`src/rtl/program_counter.sv`:
```
// Program counter: holds the current instruction address; each rising clock
// edge it resets, stalls, loads a jump target, increments, or holds.
// `wrapped` pulses for one cycle after an increment from all-ones to zero.
module program_counter #(
  parameter int unsigned WIDTH = 16
) (
  input  logic             clock,
  input  logic             reset,
  input  logic             stall,
  input  logic             load,
  input  logic             inc,
  input  logic [WIDTH-1:0] in,
  output logic [WIDTH-1:0] out,
  output logic             wrapped
);

  localparam int unsigned SUM_W = WIDTH + 1;

  logic [SUM_W-1:0] sum;
  logic [WIDTH-1:0] inc_sel;
  logic [WIDTH-1:0] load_sel;
  logic [WIDTH-1:0] next_out;
  logic             carry;
  logic             next_wrapped;

  // Incrementer: the carry out of the MSB is exactly the wrap condition
  always_comb begin
    sum   = {1'b0, out} + SUM_W'(1);
    carry = sum[WIDTH];
  end

  // Mux chain: inc/hold, then load, then stall hold, then synchronous reset
  always_comb begin
    inc_sel      = out;
    load_sel     = out;
    next_out     = out;
    next_wrapped = 1'b0;

    inc_sel  = inc  ? sum[WIDTH-1:0] : out;
    load_sel = load ? in             : inc_sel;
    next_out = stall ? out           : load_sel;

    // Only a real increment (not blocked by stall or overridden by load) can wrap
    next_wrapped = ~stall & ~load & inc & carry;

    if (reset) begin
      next_out     = '0;
      next_wrapped = 1'b0;
    end
  end

  // Address and wrap-flag registers
  always_ff @(posedge clock) begin
    out     <= next_out;
    wrapped <= next_wrapped;
  end

endmodule

```
`config.mk`:
```
export PLATFORM = ihp-sg13g2
export DESIGN_NAME = program_counter
export DESIGN_NICKNAME = d
export VERILOG_FILES = /design/src/rtl/program_counter.sv
export SDC_FILE = /design/constraint.sdc
export NUM_CORES = 1
export LEC_CHECK = 0
export ABC_AREA = 1
export BUFFER_PORTS_ARGS = -buffer_cell sg13g2_buf_2
export CAP_MARGIN = 25
export CORE_AREA = 18 18 81 84
export DETAILED_ROUTE_END_ITERATION = 12
export DIE_AREA = 0 0 99 102
export PLACE_DENSITY_LB_ADDON = 0.05
export SYNTH_ARGS = -nofsm -noshare
export SYNTH_HDL_FRONTEND = slang
export SYNTH_SLANG_ARGS = --single-unit
export TNS_END_PERCENT = 50
```
`constraint.sdc`:
```
create_clock -name clock -period 1.8 [get_ports clock]
set_input_delay 0.09 -clock clock [delete_from_list [all_inputs] [get_ports clock]]
set_output_delay 0.09 -clock clock [all_outputs]
set_load 0.01 [all_outputs]
```
======== Yosys cells after proc, flatten, opt, wreduce, memory -nomap -nowiden ========
Cells that the tools add are included.
storage, ports and cells
  register bits after elaboration ......... 17
  output and inout port bits .............. 17
operators by class
  add/sub/neg operators ................... 1
  mux-type cells .......................... 2
  bitwise logic cells ..................... 5
  reductions and logical operators ........ 2
operator list
  kind                                           count
  two-way mux 16 bit                             2
  adder 16 x 1 -> 17 bit, second input constant  1
  AND 1 bit                                      3
  inverter 1 bit                                 2
  AND reduction 2 bit                            1
  nonzero test 2 bit                             1

======== Logic depth before layout (Yosys ltp) ========
Gate-level depths: netlist (run 1).
  word-level depth ........................ 4
  mapped depth ............................ 11
  mapped depth without buffers ............ 11

======== Worst setup path after synthesis (run 1) ========
Ideal clock, no wire load.
  path kind ............................... reg2reg
  start point ............................. register out[1]
  end point ............................... register out[15]
  setup time .............................. 0.126 ns
  arrival time ............................ 1.327 ns
  slack ................................... 0.347 ns
  cell stages (with the launch flop) ...... 12
  path buffers ............................ 0
  clock period less this slack ............ 1.453 ns
  cells stage by stage .................... dfrbpq_1 > nand2_2 > nor3_2 > nand4_1 > nor3_2 > nand4_1 > nor3_2 > nand2_2 > nand2_1 > nand3_1 > nand2_2 > a21oi_2
on the way
  word-level cells in the longest chain between the ends .. 3
ends and longest elaborated chain
  element                   RTL line  source
  start: declaration        13        output logic [WIDTH-1:0] out,
  start signal: assignment  54        out <= next_out;
  adder 16 x 1 -> 17 bit    28        sum = {1'b0, out} + SUM_W'(1);
  two-way mux 16 bit        39        inc_sel = inc ? sum[WIDTH-1:0] : out;
  two-way mux 16 bit        40        load_sel = load ? in : inc_sel;
No other way between the ends. The select of a mux whose other input is x is not followed.
A chain may end at the register's enable or synchronous reset.

======== Worst setup path after layout (run 1) ========
  start point ............................. register out[1]
  end point ............................... register out[14]
Same word-level chain as after synthesis.

==> results of run 1 <==
==> power groups by stage <==
stage               Combinational, mW  Sequential, mW  Clock (mW)
floorplan                      0.0563           0.556           0
global placement               0.0981           0.553           0
detailed placement             0.0991           0.554           0
CTS                            0.0994           0.545       0.156
global route                    0.113           0.546       0.179
finish                          0.100           0.546       0.150
==> synthesized netlist by cell type <==
cell | n | area share [%]
nor3_2 | 3 | 2.5
nand2_2 | 3 | 1.7
buf_4 | 3 | 2.2
inv_4 | 1 | 0.56
o21ai_1 | 10 | 4.6
a221oi_1 | 4 | 3.0
dlygate4sd1_1 | 1 | 0.74
buf_1 | 2 | 0.74
nand3b_1 | 1 | 0.65
xnor2_1 | 3 | 2.2
a21oi_2 | 1 | 0.74
nand2_1 | 21 | 7.8
buf_8 | 1 | 1.2
a21oi_1 | 21 | 9.7
nand4_1 | 2 | 1.1
inv_1 | 17 | 4.7
nor4_1 | 1 | 0.56
tiehi | 1 | 0.37
nand2b_1 | 3 | 1.4
nand3_1 | 5 | 2.3
a21o_1 | 7 | 4.5
xor2_1 | 2 | 1.5
dfrbpq_1 | 17 | 43
nor3_1 | 3 | 1.4
nor2_1 | 3 | 1.1
==> layer usage <==
layer	track usage, %	wire length, um	up-vias
Metal1	-	-	585
Metal2	16.2	2320	461
Metal3	8.73	1600	15
Metal4	0	63	0
Metal5	0	0	-
==> through the flow <==
step | utilization (%) | hold WS, ps | TNS, ps | instances
finish | 61.8 | 84.4 | 0 | 203
global route | 61.8 | 57.9 | -1.98 | 203
CTS | 60.8 | 5.21 | 0 | 199
detailed placement | 59.3 | 218 | 0 | 191
global placement | 59.3 | 218 | 0 | 191
floorplan | - | 191 | 0 | 152
==> state kept, by name, indices dropped and copies added, names as in the netlist <==
| signal | flops |
|---|---|
| out | 16 |
| wrapped | 1 |
==> critical path: cells and delay by family, from the launching register on <==
family          cells  cell delay, ps
compound gates      2             130
xor+xnor            1             160
flops               1             220
simple gates        6             980
==> timing repair <==
item,in CTS,in global routing
setup endpoints to repair,0,2
endpoints found under the hold margin,0,1
hold buffers,0,1
setup buffers,0,3
==> cell type report <==
cell class                 instances  area [um2]
tie                               17         123
fill                             234        1530
clock buffer                       5        45.4
timing repair buffer              50         439
inverter                          18         103
sequential                        17         833
clock inverter                     3        16.3
multi-input combinational         93         916
==> path summary, 6_finish.rpt <==
kind,startpoint,to,slack [ps],cells past startpoint
setup / recovery,out[1],out[14],180,9
setup reg to reg,out[1],out[14],180,9
hold / removal,inc,wrapped,80,3
hold reg to reg,out[6],out[6],330,2
==> kinds of logic after synthesis <==
kind of cell / after synthesis
AOI/OAI and AO/OA: 43
buffers and inverters: 25
and+or+nand+nor: 45
xor gates and xnor gates: 5
DFF: 17
other: 1
==> cell usage in the layout (no fill, tap or decap), types with 5 or more instances in the layout <==
master	n
buf_2	42
a21oi_1	21
nand2_1	21
inv_1	20
dfrbpq_1	17
tiehi	17
buf_1	12
o21ai_1	10
a21o_1	7
nand3_1	5
==> flow_summary.toml, run 1 <==
[timing]
fin_crit_sh_pct = 90.1
drv_fanout = 0
drv_slew = 0
final.min_clock_period_ps = 1620
worst_slew_pin_slew_ps = 222
fmax_mhz = 617
finalHoldViolations = 0
timing.slew.headroom_pct = 91.1
clock_skew_ps = 9.14
finalWorstSetupSlack_ps = 179
setup_viol_count_final = 0

[logic_synthesis]
synthCells = 136
synth-seq-cells = 17
synth.distinct_cells = 25
synthesis.area_um2 = 1960
yosys_warnings = 1
syn-mean-instance-area_um2 = 14.4
synth_xor_area_share_pct = 3.71
yosys.area_share.simple_pct = 20.5
synth_mux_area_share_pct = 0
synth_compound_area_share_pct = 22.6
synth_comb_area_leader = "compound AO/OA/AOI/OAI gates"
synth.yosys.seq_area_share_pct = 42.6

[clock_network]
cts_resized = 0
htreeDepth = 2
root_buffer = "buf_2"
clock_sinks = 17
path_clk_slew_ps = 60
cts_tree = "done"
cts_buffer_depth = 2
clock_latency_ps = 200
numCtsBuffers = 5

[placement]
preCtsSetupSlack_ps = 197
place.gp.congestion = 0.490
io_buffers = 37
dpl.hpwl_um = 3200
placed_cell_area_um2 = 2380

[grt]
grt_start_max_net_pins = 9
antenna_found_initial = 0
grt_usage_pct = 6.04
grt_pass1_wl_um = 6590
gr-total-overflow = 0
first_global_vias = 1062

[die]
start_util_pct = 48.8
core_um2 = 4010
num_io_pins = 38
row_count = 17
tap_cells = 0
fp.dieArea_um2 = 10100
die_h_um = 102
die_w_um = 99

[setup_path]
crit_path_frequent_cell = "nor3_2"
critical_path.startpoint_type = "flip-flop"
criticalPathCategory = "flip-flop to flip-flop"
arrival_ps = 1690
end_kind = "flip-flop"
cp_slowest_cell = "dfrbpq_1"
crit_fanout = 4
cpPeakStageDelay_ps = 220
cp_data_required_time_ps = 1860
crit_path_cell_trace = "nand2_2, nor3_2, nand4_1, nor3_2, nand4_1, nor3_2, xor2_1, o21ai_1, a21oi_1"

[power_and_ir_drop]
power_mw = 0.796
internal-power_mw = 0.638
power.density_nw_per_um2 = 321
combinationalPowerShare_pct = 12.6
vdd_drop_max_mv = 3.36
switchingPower_mw = 0.158
power.share.clock_pct = 18.9
power_frac_seq_pct = 68.5
cellLeakagePower_nw = 103
swShare_pct = 19.8

[layout]
layout-drive-gt1-share_pct = 24.6
finalInstanceArea_um2 = 2480
diodes = 0
nets = 223
syn_to_final_growth_pct = 26.6

[detailed_routing]
vias_per_cell = 5.23
wl_um = 3990
antenna_left = 0
first_pass_iters = 4
drc = 0
post_drt_wl_per_cell_um = 19.6
detail_route.iter0.violations = 77
vias = 1061

[worst_hold_path]
min_path_type = "primary input to flip-flop"

[flow_run]
cap_viol_max_count = 0

[status]
status = "finished, final reports clean"
(Power assumes the default switching activity.)
==> run 2: changes to the inputs <==
==> constraint.sdc (replaced) <==
create_clock -name clock -period 1.8 [get_ports clock]
set_input_delay 0.27 -clock clock [delete_from_list [all_inputs] [get_ports clock]]
set_output_delay 0.27 -clock clock [all_outputs]
set_load 0.01 [all_outputs]
==> flow_summary.toml, run 2 (synthesis gave the netlist of run 1 again) <==
[clock_network]
root_buffer = "buf_2"
path_clk_slew_ps = 60
clock_sinks = 17
numCtsBuffers = 5
cts_buffer_depth = 2
htreeDepth = 2
clock_latency_ps = 200
cts_resized = 0
cts_tree = "done"

[setup_path]
criticalPathCategory = "flip-flop to flip-flop"
crit_fanout = 4
end_kind = "flip-flop"
r2r_setup_slack_ps = 200
cp_data_required_time_ps = 1880
critical_path.startpoint_type = "flip-flop"
arrival_ps = 1680

[timing]
holdWs_ps = 199
finalHoldViolations = 0
drv_fanout = 0
fin_setup_tns_ps = 0
worst_slew_pin_slew_ps = 184
fmax_mhz = 626
timing.slew.headroom_pct = 92.7
final.min_clock_period_ps = 1600
setup_viol_count_final = 0
fin_crit_sh_pct = 88.8
drv_slew = 0
finalWorstSetupSlack_ps = 202
clock_skew_ps = 4.37

[status]
status = "finished, final reports clean"

[die]
start_util_pct = 48.8
core_um2 = 4010
fp.dieArea_um2 = 10100
tap_cells = 0
die_w_um = 99
num_io_pins = 38
die_h_um = 102
row_count = 17

[layout]
largest_reg_flops = 16
nets = 221
fillCellCount = 226
reg_top3 = "out (16), wrapped (1)"
final_cell_mix = "buf_2 (42), a21oi_1 (21), nand2_1 (21)"
final_common_cell = "buf_2"
syn_to_final_growth_pct = 25.4
largest-register = "out"
instances_no_fill = 201
layout-drive-gt1-share_pct = 24.9
diodes = 0

[worst_hold_path]
min_path_type = "primary input to flip-flop"

[detailed_routing]
drc = 0
vias_per_cell = 5.18
detail_route.iter0.violations = 95
antenna_left = 0
vias = 1041
first_pass_iters = 4
wl_um = 3770
post_drt_wl_per_cell_um = 18.7

[power_and_ir_drop]
combinationalPowerShare_pct = 12.4
internal-power_mw = 0.637
swShare_pct = 19.6
power.share.clock_pct = 18.8
power_frac_seq_pct = 68.8
vdd_drop_max_mv = 1.86
cellLeakagePower_nw = 106
power.density_nw_per_um2 = 323
switchingPower_mw = 0.155
power_mw = 0.793

[placement]
place.gp.congestion = 0.504
dpl.hpwl_um = 3100
preCtsSetupSlack_ps = 196
io_buffers = 37
placed_cells = 192

[grt]
grt_start_max_net_pins = 9
grt_usage_pct = 5.68
antenna_found_initial = 0
gr-total-overflow = 0
grt_pass1_wl_um = 6200
first_global_vias = 1041

[flow_run]
cap_viol_max_count = 0
run 2: cell count changes in the layout (fill, tap and decap cells not counted), sizes merged:
cell,delta
dlygate4sd3,-1
buf,-1
run 2: metrics by stage:
step                      utilization [%]  cell area [um2]
after floorplan                         -             2070
after global placement               59.5             2380
after global routing                 61.2             2450
final                                61.2             2450
after detailed placement             59.5             2380
after CTS                            61.0             2450
run 2: area by class of cell:
type / count / area (um2) / share of cell area, %
multi-input combinational: 93 / 916 / 37.4
timing repair buffer: 48 / 415 / 16.9
clock buffer: 5 / 45.4 / 1.85
sequential: 17 / 833 / 33.9
clock inverter: 3 / 16.3 / 0.666
tie: 17 / 123 / 5.03
inverter: 18 / 103 / 4.22
run 2: power groups by stage:
stage,registers [mW],clock network [mW],logic [mW]
3_5_place_dp,0.554,0,0.0986
2_1_floorplan,0.556,0,0.0563
4_1_cts,0.545,0.155,0.0990
3_3_place_gp,0.553,0,0.0983
6_report,0.545,0.149,0.0983
5_1_grt,0.546,0.177,0.112
run 2: metal layers:
layer | vias to the layer above | wire length, um | track usage, % | part of all wire [%]
Metal1 | 581 | - | - | -
Metal2 | 441 | 2110 | 14.9 | 56
Metal3 | 19 | 1580 | 8.40 | 42
Metal5 | - | 0 | 0 | 0
Metal4 | 0 | 84 | 0.0940 | 2.2
run 2: repair_timing:
action	4_1_cts	5_1_grt
setup buffers	0	1
hold endpoints to repair	0	0
endpoints found under the setup margin	0	1
hold buffers	0	0
run 2: final timing paths:
path                            cells after the start    from      end
worst max register to register                     11  out[1]  out[15]
worst max-delay path                               11  out[1]  out[15]
worst min-delay path                                2   reset  out[12]
worst min register to register                      2  out[6]   out[6]
run 2: worst max-delay path, stage by stage (launching register included):
cell,delay (ps)
dfrbpq_1,220
nand2_2,80
nor3_2,110
nand4_1,190
nor3_2,170
nand4_1,220
nor3_2,180
nand2_2,80
nand2_1,50
nand3_1,80
nand2_2,50
a21oi_2,50
==> run 3: changes to the inputs <==
--- a/config.mk
+++ b/config.mk
@@ -9,9 +9,11 @@
 export BUFFER_PORTS_ARGS = -buffer_cell sg13g2_buf_2
 export CAP_MARGIN = 25
 export CORE_AREA = 18 18 81 84
+export CTS_CLUSTER_SIZE = 4
 export DETAILED_ROUTE_END_ITERATION = 12
 export DIE_AREA = 0 0 99 102
 export PLACE_DENSITY_LB_ADDON = 0.05
+export REMOVE_ABC_BUFFERS = 1
 export SYNTH_ARGS = -nofsm -noshare
 export SYNTH_HDL_FRONTEND = slang
 export SYNTH_SLANG_ARGS = --single-unit
==> constraint.sdc (replaced) <==
create_clock -name clock -period 1.94 [get_ports clock]
set_input_delay 0.291 -clock clock [delete_from_list [all_inputs] [get_ports clock]]
set_output_delay 0.291 -clock clock [all_outputs]
set_load 0.01 [all_outputs]
==> flow_summary.toml, run 3 (synthesis gave the netlist of run 1 again) <==
[setup_path]
reg2reg_from = "out[1]"
critical_path.startpoint_type = "flip-flop"
reg2reg_depth = 11
end_kind = "flip-flop"
crit_fanout = 4
cpPeakStageDelay_ps = 230
criticalPathCategory = "flip-flop to flip-flop"
crit_start = "out[1]"
cp_slowest_cell = "nand4_1"
arrival_ps = 1750
crit_path_cell_trace = "nand2_2, nor3_2, nand4_1, nor3_2, nand4_1, nor3_2, nand2_2, nand2_1, nand3_1, nand2_2, a21oi_2"
cp_data_required_time_ps = 2010

[die]
fp.dieArea_um2 = 10100
tap_cells = 0
die_w_um = 99
die_h_um = 102
start_util_pct = 48.8
row_count = 17
core_um2 = 4010
num_io_pins = 38

[clock_network]
path_clk_slew_ps = 60
cts_hold_buf = 0
postCtsSetupRepairBufs = 0
clock_sinks = 17
numCtsBuffers = 5
root_buffer = "buf_2"
cts_resized = 0
clock_latency_ps = 200
cts_buffer_depth = 2
htreeDepth = 2
cts_tree = "done"

[placement]
place.gp.congestion = 0.491
preCtsSetupSlack_ps = 302
dpl.hpwl_um = 3130
placed_cell_area_um2 = 2380
io_buffers = 37

[detailed_routing]
antenna_left = 0
vias = 1057
drc = 0
routed.top_layer = "Metal4"
wl_um = 3900
wl_metal3_um = 1760
detail_route.iter0.violations = 52
first_pass_iters = 4
post_drt_wl_per_cell_um = 19.6
dr_wl_metal4_um = 85
wl_metal2_um = 2050
vias_per_cell = 5.31

[timing]
fin_crit_sh_pct = 86.3
timing.slew.headroom_pct = 87.8
grt_setup_unrepaired = "false"
finalWorstSetupSlack_ps = 265
clock_skew_ps = 12.9
drv_slew = 0
worst_slew_pin_slew_ps = 307
setup_viol_count_final = 0
drv_fanout = 0
finalHoldViolations = 0
final.min_clock_period_ps = 1670
fin_setup_tns_ps = 0
fmax_mhz = 597

[layout]
nets = 219
largest-register = "out"
diodes = 0
syn_to_final_growth_pct = 24.7
final_common_cell = "buf_2"
reg_top3 = "out (16), wrapped (1)"
layout-drive-gt1-share_pct = 25.1
largest_reg_flops = 16
final_cell_mix = "buf_2 (42), a21oi_1 (21), nand2_1 (21)"
finalInstanceArea_um2 = 2440

[power_and_ir_drop]
power.share.clock_pct = 19.4
power.density_nw_per_um2 = 304
internal-power_mw = 0.591
cellLeakagePower_nw = 105
switchingPower_mw = 0.150
power_frac_seq_pct = 68.3
vdd_drop_max_mv = 4.05
combinationalPowerShare_pct = 12.4
swShare_pct = 20.2

[grt]
grt_start_max_net_pins = 9
first_global_vias = 1083
gr-total-overflow = 0
antenna_found_initial = 0
grt_usage_pct = 5.77
grt_pass1_wl_um = 6340

[worst_hold_path]
hold-path-cell-count = 2
min_from = "reset"
min_path_type = "primary input to flip-flop"

[flow_run]
cap_viol_max_count = 0

[status]
status = "finished, final reports clean"
run 3: changes by cell type in the layout (fill, tap and decap cells not counted), sizes merged:
cell and change:
buf -2
run 3: power by group through the flow:
stage | clock, mW | sequential, mW | combinational (mW)
CTS | 0.146 | 0.505 | 0.0919
floorplan | 0 | 0.516 | 0.0426
detailed placement | 0 | 0.514 | 0.0916
finish | 0.143 | 0.506 | 0.0917
global route | 0.167 | 0.506 | 0.104
global placement | 0 | 0.513 | 0.0911
run 3: area by class of cell:
cell class | count | area [um2]
fillers | 239 | 1570
multi-input cells | 93 | 916
flip-flops and latches | 17 | 833
repair buffers | 46 | 401
tie cells | 17 | 123
inverters | 18 | 103
clock buffers | 5 | 45.4
clock inverters | 3 | 16.3
run 3: stage by stage:
stage / cells / utilization (%) / power [mW] / hold WS (ps)
floorplan: 145 / - / 0.558 / 310
global placement: 191 / 59.3 / 0.604 / 309
detailed placement: 191 / 59.3 / 0.605 / 315
CTS: 199 / 60.8 / 0.743 / 226
global route: 199 / 60.8 / 0.777 / 214
finish: 199 / 60.8 / 0.741 / 227
run 3: routing by layer:
layer | up-vias | global-route usage, %
Metal5 | - | 0
Metal4 | 0 | 0.141
Metal3 | 22 | 9.48
Metal2 | 459 | 13.9
Metal1 | 576 | -
run 3: worst max-delay path, delay by kind of cell, from the launching register on:
kind	cells	cell delay, ps
flip-flops	1	220
AO/OA/AOI/OAI	1	40
AND/OR/NAND/NOR	10	1280
run 3: worst paths after layout:
path	end	slack (ps)
max	out[15]	270
min	out[12]	230
min reg2reg	out[8]	330
max reg2reg	out[15]	270
